===== config.mk =====
export PLATFORM = asap7
export DESIGN_NAME = mux_rr_arbiter
export DESIGN_NICKNAME = d
export VERILOG_FILES = /design/src/rtl/mux_arb_pkg.sv /design/src/rtl/rr_priority_pick.sv /design/src/rtl/mux_rr_arbiter.sv
export SDC_FILE = /design/constraint.sdc
export NUM_CORES = 1
export LEC_CHECK = 0
export BUFFER_PORTS_ARGS = -buffer_cell BUFx4_ASAP7_75t_R
export CORE_UTILIZATION = 45
export CORNER = BC
export DETAILED_ROUTE_END_ITERATION = 6
export PLACE_DENSITY_LB_ADDON = 0.08
export SLEW_MARGIN = 30
export SYNTH_ARGS = -nofsm -noshare
export SYNTH_HDL_FRONTEND = slang
export SYNTH_SLANG_ARGS = --single-unit
export TNS_END_PERCENT = 30

===== constraint.sdc =====
# times in ps, capacitances in fF
create_clock -name clk -period 440 [get_ports clk]
set_clock_uncertainty 10 [all_clocks]
set_input_delay 44 -clock clk [delete_from_list [all_inputs] [get_ports clk]]
set_output_delay 44 -clock clk [all_outputs]
set_load 1 [all_outputs]

===== src/rtl/mux_arb_pkg.sv =====
// rtl/mux_arb_pkg.sv - shared types, sizes and helpers for the round-robin lane arbiter
package mux_arb_pkg;

  localparam int NREQ  = 8;
  localparam int SEL_W = 3;

  typedef enum logic {
    IDLE  = 1'b0,
    GRANT = 1'b1
  } arb_state_t;

  // Binary index of a one-hot vector; zero vector maps to index 0.
  function automatic logic [SEL_W-1:0] onehot_to_idx(input logic [NREQ-1:0] oh);
    logic [SEL_W-1:0] idx;
    idx = '0;
    for (int i = 0; i < NREQ; i++) begin
      if (oh[i]) idx = idx | SEL_W'(i);
    end
    return idx;
  endfunction

endpackage


===== src/rtl/rr_priority_pick.sv =====
// rtl/rr_priority_pick.sv - circular first-set search starting at a given index
module rr_priority_pick
  import mux_arb_pkg::*;
(
  input  logic [NREQ-1:0]  req,
  input  logic [SEL_W-1:0] start,
  input  logic [SEL_W-1:0] mask_idx,
  input  logic             mask_en,
  output logic             found,
  output logic [SEL_W-1:0] idx
);

  // Walk start, start+1, ... wrapping mod NREQ; the masked index (current owner) is skipped.
  always_comb begin
    logic [SEL_W-1:0] cand;
    found = 1'b0;
    idx   = '0;
    cand  = '0;
    for (int k = 0; k < NREQ; k++) begin
      cand = start + SEL_W'(k);
      if (!found && req[cand] && !(mask_en && (cand == mask_idx))) begin
        found = 1'b1;
        idx   = cand;
      end
    end
  end

endmodule


===== src/rtl/mux_rr_arbiter.sv =====
// rtl/mux_rr_arbiter.sv - round-robin owner arbitration for a shared 8:1 bit-select lane
module mux_rr_arbiter
  import mux_arb_pkg::*;
#(
  parameter int MAX_HOLD = 4
)
(
  input  logic             clk,
  input  logic             rst_n,
  input  logic [NREQ-1:0]  req,
  input  logic [NREQ-1:0]  din,
  output logic [NREQ-1:0]  gnt,
  output logic [SEL_W-1:0] sel,
  output logic             busy,
  output logic             dout
);

  localparam int HOLD_W = (MAX_HOLD > 1) ? $clog2(MAX_HOLD) : 1;
  localparam logic [HOLD_W-1:0] HOLD_LAST = HOLD_W'(MAX_HOLD - 1);

  arb_state_t        state_q, state_d;
  logic [SEL_W-1:0]  ptr_q, ptr_d;
  logic [HOLD_W-1:0] hold_q, hold_d;
  logic [NREQ-1:0]   gnt_d;
  logic [SEL_W-1:0]  sel_d;
  logic              busy_d;

  logic [SEL_W-1:0]  owner;
  logic [SEL_W-1:0]  pick_start;
  logic              pick_mask_en;
  logic              pick_found;
  logic [SEL_W-1:0]  pick_idx;

  assign owner = onehot_to_idx(gnt);

  // While granting, search after the owner and never re-pick it; when idle, search from ptr.
  always_comb begin
    pick_start   = ptr_q;
    pick_mask_en = 1'b0;
    if (state_q == GRANT) begin
      pick_start   = owner + SEL_W'(1);
      pick_mask_en = 1'b1;
    end
  end

  rr_priority_pick u_pick (
    .req      (req),
    .start    (pick_start),
    .mask_idx (owner),
    .mask_en  (pick_mask_en),
    .found    (pick_found),
    .idx      (pick_idx)
  );

  // Next-state, hold counter and grant decisions.
  always_comb begin
    state_d = state_q;
    ptr_d   = ptr_q;
    hold_d  = hold_q;
    gnt_d   = gnt;
    sel_d   = sel;
    busy_d  = busy;
    case (state_q)
      IDLE: begin
        if (pick_found) begin
          state_d = GRANT;
          gnt_d   = NREQ'(1) << pick_idx;
          sel_d   = pick_idx;
          busy_d  = 1'b1;
          hold_d  = '0;
          ptr_d   = pick_idx + SEL_W'(1);
        end
      end
      GRANT: begin
        if (req[owner] && (!pick_found || (hold_q != HOLD_LAST))) begin
          // Owner keeps the lane; the counter saturates so a lone owner is never evicted.
          if (hold_q != HOLD_LAST) hold_d = hold_q + HOLD_W'(1);
        end else if (pick_found) begin
          // Either the hold budget ran out under contention or the owner let go.
          gnt_d  = NREQ'(1) << pick_idx;
          sel_d  = pick_idx;
          busy_d = 1'b1;
          hold_d = '0;
          ptr_d  = pick_idx + SEL_W'(1);
        end else begin
          state_d = IDLE;
          gnt_d   = '0;
          sel_d   = '0;
          busy_d  = 1'b0;
          hold_d  = '0;
        end
      end
      default: begin
        state_d = IDLE;
        gnt_d   = '0;
        sel_d   = '0;
        busy_d  = 1'b0;
        hold_d  = '0;
      end
    endcase
  end

  // Control and grant registers.
  always_ff @(posedge clk or negedge rst_n) begin
    if (!rst_n) begin
      state_q <= IDLE;
      ptr_q   <= '0;
      hold_q  <= '0;
      gnt     <= '0;
      sel     <= '0;
      busy    <= 1'b0;
    end else begin
      state_q <= state_d;
      ptr_q   <= ptr_d;
      hold_q  <= hold_d;
      gnt     <= gnt_d;
      sel     <= sel_d;
      busy    <= busy_d;
    end
  end

  // Registered mux stage: the current owner's bit, one cycle behind the grant.
  always_ff @(posedge clk or negedge rst_n) begin
    if (!rst_n) begin
      dout <= 1'b0;
    end else begin
      dout <= busy ? din[sel] : 1'b0;
    end
  end

endmodule

==> results of run 1 <==
## cells in the final DEF (no fill, tap or decap), types with 6 or more instances in the layout
cell type                Yosys  layout
AO32x1_ASAP7_75t_R          23      23
OA21x2_ASAP7_75t_R          21      21
INVx1_ASAP7_75t_R           27      27
AND2x2_ASAP7_75t_R          13      13
NAND2x1_ASAP7_75t_R         21      21
OR4x1_ASAP7_75t_R            6       6
TIEHIx1_ASAP7_75t_R          1      19
BUFx4_ASAP7_75t_R            0      30
OAI21x1_ASAP7_75t_R          8       8
AND4x1_ASAP7_75t_R           7       7
AO21x1_ASAP7_75t_R          13      13
OR2x2_ASAP7_75t_R           11      11
OR3x1_ASAP7_75t_R           10      10
NOR2x1_ASAP7_75t_R           9       9
AND3x1_ASAP7_75t_R          16      16
DFFASRHQNx1_ASAP7_75t_R     19      19
OA211x2_ASAP7_75t_R         13      13
## area by class of cell
| type | count | share of cell area |
|---|---|---|
| tie cells | 19 | 0.0219 |
| multi-input cells | 211 | 0.610 |
| well taps | 62 | 0.0477 |
| flip-flops and latches | 19 | 0.190 |
| inverters | 28 | 0.0327 |
| repair buffers | 32 | 0.0854 |
| clock buffers | 4 | 0.0119 |
## kinds of logic after synthesis
kind of cell / after synthesis / share of synthesized area
AO/OA/AOI/OAI: 107 / 0.400
AND/OR/NAND/NOR: 100 / 0.286
buffers and inverters: 41 / 0.0721
flip-flops: 19 / 0.220
XOR/XNOR: 4 / 0.0205
other: 1 / 0.00134
## worst max-delay path by stage
| stage | from | to | slack (ps) | depth (start not counted) |
|---|---|---|---|---|
| after floorplan | state_q | gnt[0] | 83 | 13 |
| after global routing | gnt[5] | gnt[2] | 28 | 11 |
| after detailed placement | gnt[5] | gnt[2] | 48 | 11 |
| after global placement | gnt[5] | gnt[2] | 55 | 11 |
| final | gnt[5] | gnt[2] | 39 | 11 |
| after CTS | gnt[5] | gnt[2] | 46 | 11 |
## stage by stage
step	setup slack, ps	utilization	cells	hold slack, ps
5_1_grt	27.9	0.534	375	0.455
3_5_place_dp	48.2	0.528	371	32.6
4_1_cts	46.2	0.534	375	2.30
6_report	38.7	0.534	375	1.44
3_3_place_gp	55.1	0.528	371	32.4
2_1_floorplan	83.1	-	290	17.1
## layer usage
layer  vias to the layer above  track usage  part of all wire
M7                           -            0                 0
M1                        1093            -                 -
M2                        1559        0.205              0.40
M6                           0            0                 0
M3                         192        0.158              0.48
M5                           0      0.00918             0.019
M4                          22       0.0209             0.095
## critical path: cells and delay by family, from the launching register on
family / cells / cell delay [ps]
compound gates: 4 / 99
buf+inv: 1 / 31
flops: 1 / 62
simple gates: 6 / 179
## registers in the layout, indices dropped and copies added, names as in the netlist
signal	flops
hold_q	2
ptr_q	3
sel	3
state_q	1
gnt	8
busy	1
dout	1
==> results.json, run 1 <==
{
  "final-hold-violation-count": 0,
  "layout_min_cycle_time_ps": 401,
  "synthMostInstantiatedCell": "INVx1_ASAP7_75t_R",
  "post_layout_inst_area_um2": 37.9,
  "cts.reportedPaths.clkPinSlew_ps": 25,
  "placementRows": 31,
  "drt_iter0_drc": 68,
  "routed_wl_um": 728,
  "ctsHtreeMaxLevel": 1,
  "insertion_delay_of_the_later_clocked_pin_in_the_worst_skew_pair_ps": 34,
  "tightestPinTransition_ps": 70.0,
  "drive_above_1_share": 0.351,
  "drt-pass1-iter-count": 4,
  "netlist_top_cells_count": "INVx1_ASAP7_75t_R, AO32x1_ASAP7_75t_R, NAND2x1_ASAP7_75t_R, OA21x2_ASAP7_75t_R, DFFASRHQNx1_ASAP7_75t_R",
  "gr-total-overflow": 0,
  "synth_top_cell_by_area": "DFFASRHQNx1_ASAP7_75t_R",
  "chipWidth_um": 10.5,
  "grt_use_total": 0.0811,
  "grt_pass1_wl_um": 1200,
  "wl_per_cell_um": 1.94,
  "cp_cell_sequence": "AND4x2 -> NAND2x2 -> NAND2x1 -> OAI22x1 -> OA221x2 -> AND5x2 -> AND3x1 -> OAI21x1 -> INVx1 -> NOR2x1 -> AO32x1",
  "multiInputGateArea_um2": 23.1,
  "synth-seq-cells": 19,
  "timing.final.max_slew_violations": 0,
  "chipHeight_um": 10.5,
  "syn_area_um2": 32.7,
  "cts.sink_count": 19,
  "maximum_frequency_from_static_timing_analysis_mhz": 2490,
  "postSynthCellCount": 272,
  "m4RoutedLength_um": 69,
  "worstPathRequired_ps": 454,
  "tritoncts.num_buffers": 3,
  "floorplan.initialDensity": 0.461,
  "layout.filler_cells": 398,
  "timing.rr.end": "gnt[2]",
  "io_pins": 31,
  "synth.top_cells.by_area": "DFFASRHQNx1_ASAP7_75t_R, AO32x1_ASAP7_75t_R, OA21x2_ASAP7_75t_R",
  "vias": 2866,
  "slew_headroom": 0.781,
  "die_area_um2": 111,
  "critPathMaxFanout": 17,
  "endpoint_kind": "flip-flop",
  "setup-violations-final": 0,
  "maximum_number_of_pins_on_one_net_before_global_route_repair": 24,
  "crit_slowest_cell": "DFFASRHQNx1_ASAP7_75t_R",
  "worstSetupPathType": "reg2reg",
  "hp-class": "in2async",
  "final.setup.tns_ps": 0,
  "dpl_cell_area_um2": 37.5,
  "cts_hold_buf": 0,
  "post_cts_resize_count": 0,
  "max-clock-path-buffers": 2,
  "syn_area_per_cell_um2": 0.120,
  "fin_nets": 332,
  "area_growth_synth_to_finish_pct": 15.8,
  "fraction_of_synthesis_flops_using_an_asynchronous_set_or_reset_pin": 1.00,
  "dp_hpwl_um": 588,
  "antenna_cells": 0,
  "seq_area_um2": 7.20,
  "postSynth.topFlopCell": "DFFASRHQNx1_ASAP7_75t_R",
  "regToRegStartpoint": "gnt[5]",
  "r2r_slack_ps": 39,
  "place.gp.congestion": 0.562,
  "cts_post_setup_buffers_inserted": 0,
  "first_global_vias": 2530,
  "yosys_warnings": 1,
  "antenna_left": 0,
  "m2Wirelength_um": 292,
  "drc_errors": 0,
  "tritoncts_clock_tree": "built",
  "finalCritPeriodShare": 0.912,
  "worst_ep_arrival_time_ps": 415,
  "detail_route.vias_per_cell": 7.64,
  "placeableCoreArea_um2": 71.0,
  "synthDominantCellAreaShare": 0.220,
  "worst-r2r-cell-count": 11,
  "io_buffer_count": 30,
  "critical_path.max_stage_delay_ps": 62,
  "status": "complete, no violations",
  "cap_viol_max_count": 0,
  "rsz0062_at_grt": "false",
  "m3WireLength_um": 351,
  "clock-root-buffer": "BUFx2_ASAP7_75t_R",
  "seq_area_frac_synth": 0.220,
  "crit_path_start_kind": "flip-flop",
  "yosysUniqueCellTypes": 41
}
Power of run 1 is not shown: default switching activity piles up to over one toggle a cycle in this logic, so the estimate is an artifact.
==> run 2: changes to the inputs <==
--- a/config.mk
+++ b/config.mk
@@ -6,6 +6,7 @@
 export NUM_CORES = 1
 export LEC_CHECK = 0
 export BUFFER_PORTS_ARGS = -buffer_cell BUFx4_ASAP7_75t_R
+export CORE_ASPECT_RATIO = 0.8
 export CORE_UTILIZATION = 45
 export CORNER = BC
 export DETAILED_ROUTE_END_ITERATION = 6
==> run 2 against run 1 <==
  * Routed wire length grew 2.3%
  * Critical path depth is the same
  * Critical endpoint unchanged
  * Via count is 1.4% higher
  * Clock-buffer cell count unchanged
  * Fmax about the same
  * Utilization is 0.72 points higher
  * Sequential share of layout area rose by 0.20 points
  * Non-clock buffer count unchanged
  * Register-to-register slack barely moved
  * First-iteration DRC count increased by 35%
  * Die area up 0.20%
  * Cell area fell by 1.0%
==> results.json, run 2 (same netlist as run 1, synthesis figures left out) <==
{
  "critical_path.endpoint": "gnt[2]",
  "worst_ep_arrival_time_ps": 412,
  "largest_register": "gnt",
  "grt_pass1_wl_um": 1200,
  "fin_nets": 332,
  "io_buffer_count": 30,
  "cts_post_setup_buffers_inserted": 0,
  "rsz0062_at_grt": "false",
  "antenna_left": 0,
  "maximum_number_of_pins_on_one_net_before_global_route_repair": 24,
  "mostFrequentLayoutCell": "BUFx4_ASAP7_75t_R",
  "finalCritPeriodShare": 0.911,
  "tightestPinTransition_ps": 72.7,
  "first_global_vias": 2449,
  "max-clock-path-buffers": 2,
  "tritoncts_clock_tree": "built",
  "final-hold-violation-count": 0,
  "layout_common_cells": "BUFx4_ASAP7_75t_R, INVx1_ASAP7_75t_R, AO32x1_ASAP7_75t_R, NAND2x1_ASAP7_75t_R, OA21x2_ASAP7_75t_R",
  "drt_iter0_drc": 92,
  "dp_hpwl_um": 599,
  "regToRegStartpoint": "gnt[5]",
  "r2r_slack_ps": 39,
  "cts.sink_count": 19,
  "grt_busiest_layer": "M2",
  "final.setup.tns_ps": 0,
  "placeableCoreArea_um2": 69.3,
  "floorplan.initialDensity": 0.473,
  "routed_wl_um": 745,
  "maximum_frequency_from_static_timing_analysis_mhz": 2490,
  "antenna_cells": 0,
  "m3WireLength_um": 333,
  "critical_path.max_stage_delay_ps": 62,
  "drive_above_1_share": 0.351,
  "place.gp.congestion": 0.575,
  "layout_min_cycle_time_ps": 401,
  "cp_cell_sequence": "AND4x2 -> NAND2x2 -> NAND2x1 -> OAI22x1 -> OA221x2 -> AND5x2 -> AND3x1 -> OAI21x1 -> INVx1 -> NOR2x1 -> AO32x1",
  "m2Wirelength_um": 324,
  "setup-violations-final": 0,
  "worstPathRequired_ps": 451,
  "endpoint_kind": "flip-flop",
  "crit_cells": 11,
  "placementRows": 27,
  "slew_headroom": 0.773,
  "cp_top_family": "simple AND/OR/NAND/NOR gates",
  "number_of_flip_flops_under_the_largest_register_name": 8,
  "chipWidth_um": 11.5,
  "insertion_delay_of_the_later_clocked_pin_in_the_worst_skew_pair_ps": 33,
  "clock-root-buffer": "BUFx2_ASAP7_75t_R",
  "area_growth_synth_to_finish_pct": 14.6,
  "hp-class": "in2async",
  "vias": 2905,
  "setup.worst_path.start": "gnt[5]",
  "critPathMaxFanout": 17,
  "layout.filler_cells": 407,
  "cts.reportedPaths.clkPinSlew_ps": 23,
  "cap_viol_max_count": 0,
  "cp.buffers_inverters": 1,
  "post_cts_resize_count": 0,
  "gr-total-overflow": 0,
  "worst-r2r-cell-count": 11,
  "detail_route.vias_per_cell": 7.92,
  "reg.largest.list": "gnt x8, ptr_q x3, sel x3",
  "drt-pass1-iter-count": 2,
  "grt_use_total": 0.0825,
  "tritoncts.num_buffers": 3,
  "crit_slowest_cell": "DFFASRHQNx1_ASAP7_75t_R",
  "m3_usage": 0.151,
  "worstSetupPathType": "reg2reg",
  "timing.rr.end": "gnt[2]",
  "io_pins": 31,
  "grtUsagem4": 0.0260,
  "cts_hold_buf": 0,
  "chipHeight_um": 9.63,
  "m4RoutedLength_um": 75,
  "status": "complete, no violations",
  "die_area_um2": 111,
  "drc_errors": 0,
  "timing.final.max_slew_violations": 0,
  "wl_per_cell_um": 2.03,
  "crit_path_start_kind": "flip-flop",
  "groute.layer.m2.usage": 0.215,
  "ctsHtreeMaxLevel": 1
}
[run 2: layout make-up]
cell class,instances,area [um2],area share
inverters,28,1.24,0.0330
flip-flops and latches,19,7.20,0.192
tie cells,19,0.831,0.0222
repair buffers,32,3.24,0.0863
clock buffers,4,0.292,0.00777
well taps,54,1.57,0.0420
multi-input cells,211,23.1,0.617
[run 2: layer usage]
layer | up-vias | part of all wire
M1 | 1093 | -
M6 | 0 | 0
M4 | 24 | 0.10
M7 | - | 0
M5 | 0 | 0.016
M2 | 1586 | 0.43
M3 | 202 | 0.45
[run 2: worst min-delay path by stage]
stage | from | to | depth (start not counted)
after floorplan | rst_n | busy | 0
after global placement | busy | busy | 1
after detailed placement | sel[2] | sel[2] | 1
after CTS | rst_n | hold_q[0] | 1
after global routing | rst_n | hold_q[1] | 1
final | rst_n | hold_q[1] | 1
[run 2: through the flow]
step | util | hold slack, ps | worst slack, ps | cell area [um2] | cells
floorplan | - | 17.1 | 83.1 | 33.5 | 290
global placement | 0.537 | 32.8 | 54.0 | 37.2 | 363
detailed placement | 0.537 | 32.4 | 48.5 | 37.2 | 363
CTS | 0.541 | 2.30 | 44.3 | 37.5 | 367
global route | 0.541 | 0.978 | 26.4 | 37.5 | 367
finish | 0.541 | 1.18 | 39.1 | 37.5 | 367
Power of run 2 is left out for the same reason.
==> run 3: changes to the inputs <==
--- a/config.mk
+++ b/config.mk
@@ -10,7 +10,7 @@
 export CORE_UTILIZATION = 45
 export CORNER = BC
 export DETAILED_ROUTE_END_ITERATION = 6
-export PLACE_DENSITY_LB_ADDON = 0.08
+export PLACE_DENSITY_LB_ADDON = 0.05
 export SLEW_MARGIN = 30
 export SYNTH_ARGS = -nofsm -noshare
 export SYNTH_HDL_FRONTEND = slang
==> run 3 against run 2 <==
  * Setup slack worse by 1.4 ps
  * Routed wire length down 0.40%
  * Cell area up 0.23%
  * Sequential cell count unchanged
  * Critical path type unchanged
  * Largest cell class unchanged
==> results.json, run 3 (same netlist as run 1, synthesis figures left out) <==
{
  "status": "complete, no violations",
  "crit_slowest_cell": "DFFASRHQNx1_ASAP7_75t_R",
  "maxUsedRoutingLayer": "M5",
  "antenna_cells": 0,
  "dp_hpwl_um": 606,
  "cap_viol_max_count": 0,
  "endpoint_kind": "flip-flop",
  "drt_iter0_drc": 56,
  "final.setup.tns_ps": 0,
  "worstSetupPathType": "reg2reg",
  "tritoncts.num_buffers": 3,
  "worstPathRequired_ps": 451,
  "worst-r2r-cell-count": 12,
  "cts.reportedPaths.clkPinSlew_ps": 24,
  "cts.sink_count": 19,
  "cts_hold_buf": 0,
  "timing.rr.end": "gnt[2]",
  "chipWidth_um": 11.5,
  "mostFrequentLayoutCell": "BUFx4_ASAP7_75t_R",
  "largest_register": "gnt",
  "final-hold-violation-count": 0,
  "die_area_um2": 111,
  "reg.largest.list": "gnt x8, ptr_q x3, sel x3",
  "cts_post_setup_buffers_inserted": 0,
  "critical_path.max_stage_delay_ps": 63,
  "area_growth_synth_to_finish_pct": 14.8,
  "gr-total-overflow": 0,
  "hp-class": "in2async",
  "drive_above_1_share": 0.354,
  "maximum_number_of_pins_on_one_net_before_global_route_repair": 20,
  "regToRegStartpoint": "gnt[5]",
  "layout_common_cells": "BUFx4_ASAP7_75t_R, INVx1_ASAP7_75t_R, AO32x1_ASAP7_75t_R, NAND2x1_ASAP7_75t_R, OA21x2_ASAP7_75t_R",
  "insertion_delay_of_the_later_clocked_pin_in_the_worst_skew_pair_ps": 34,
  "tritoncts_clock_tree": "built",
  "antenna_left": 0,
  "grt_use_total": 0.0821,
  "timing.final.max_slew_violations": 0,
  "m4RoutedLength_um": 71,
  "io_buffer_count": 30,
  "cp_cell_sequence": "AND4x2 -> OA211x2 -> AOI221x1 -> BUFx3 -> AND4x1 -> OR4x1 -> AND5x2 -> AND3x1 -> OAI21x1 -> INVx1 -> NOR2x1 -> AO32x1",
  "drc_errors": 0,
  "setup-violations-final": 0,
  "wl_per_cell_um": 2.02,
  "drt-pass1-iter-count": 4,
  "finalCritPeriodShare": 0.914,
  "grt_pass1_wl_um": 1200,
  "max-clock-path-buffers": 2,
  "placementRows": 27,
  "ctsHtreeMaxLevel": 1,
  "post_cts_resize_count": 0,
  "first_global_vias": 2464,
  "floorplan.initialDensity": 0.473,
  "io_pins": 31,
  "placeableCoreArea_um2": 69.3,
  "detail_route.vias_per_cell": 7.83,
  "worst_ep_arrival_time_ps": 414,
  "maximum_frequency_from_static_timing_analysis_mhz": 2490,
  "m3WireLength_um": 322,
  "chipHeight_um": 9.63,
  "layout_min_cycle_time_ps": 402,
  "routed_wl_um": 742,
  "crit_path_start_kind": "flip-flop",
  "tightestPinTransition_ps": 75.8,
  "rsz0062_at_grt": "false",
  "m2Wirelength_um": 331,
  "place.gp.congestion": 0.579,
  "clock-root-buffer": "BUFx2_ASAP7_75t_R",
  "slew_headroom": 0.763,
  "critPathMaxFanout": 11,
  "r2r_slack_ps": 38,
  "number_of_flip_flops_under_the_largest_register_name": 8,
  "vias": 2880,
  "fin_nets": 333
}
run 3: stage by stage:
stage / std cells / hold slack [ps] / cell area (um2) / setup slack (ps) / utilization
5_1_grt: 368 / 1.39 / 37.6 / 24.6 / 0.543
3_5_place_dp: 364 / 32.7 / 37.3 / 44.8 / 0.539
3_3_place_gp: 364 / 32.3 / 37.3 / 49.3 / 0.539
6_report: 368 / 1.24 / 37.6 / 37.7 / 0.543
4_1_cts: 368 / 2.17 / 37.6 / 40.3 / 0.543
2_1_floorplan: 290 / 17.1 / 33.5 / 83.1 / -
run 3: critical path, delay by kind of cell (launching register included):
| family | cells | cell delay [ps] |
|---|---|---|
| AOI/OAI and AO/OA | 4 | 98 |
| DFF | 1 | 63 |
| buffers and inverters | 2 | 63 |
| and+or+nand+nor | 6 | 150 |
run 3: layout make-up:
type | count | area (um2)
Sequential cell | 19 | 7.20
Multi-Input combinational cell | 211 | 23.1
Clock buffer | 4 | 0.292
Fill cell | 382 | 31.7
Tap cell | 54 | 1.57
Timing Repair Buffer | 33 | 3.32
Inverter | 28 | 1.24
Tie cell | 19 | 0.831
run 3: how the worst max path moves through the flow:
| stage | from | end | slack (ps) | cells past startpoint |
|---|---|---|---|---|
| floorplan | state_q | gnt[0] | 83 | 13 |
| global placement | gnt[5] | gnt[2] | 49 | 12 |
| detailed placement | gnt[5] | gnt[2] | 45 | 12 |
| CTS | gnt[5] | gnt[2] | 40 | 12 |
| global route | gnt[5] | gnt[2] | 25 | 12 |
| finish | gnt[5] | gnt[2] | 38 | 12 |
run 3: per-layer routing:
layer	GRT usage	up-vias
M3	0.147	172
M6	0	0
M1	-	1095
M5	0.00863	0
M7	0	-
M4	0.0221	19
M2	0.220	1594
Power of run 3 is left out for the same reason.
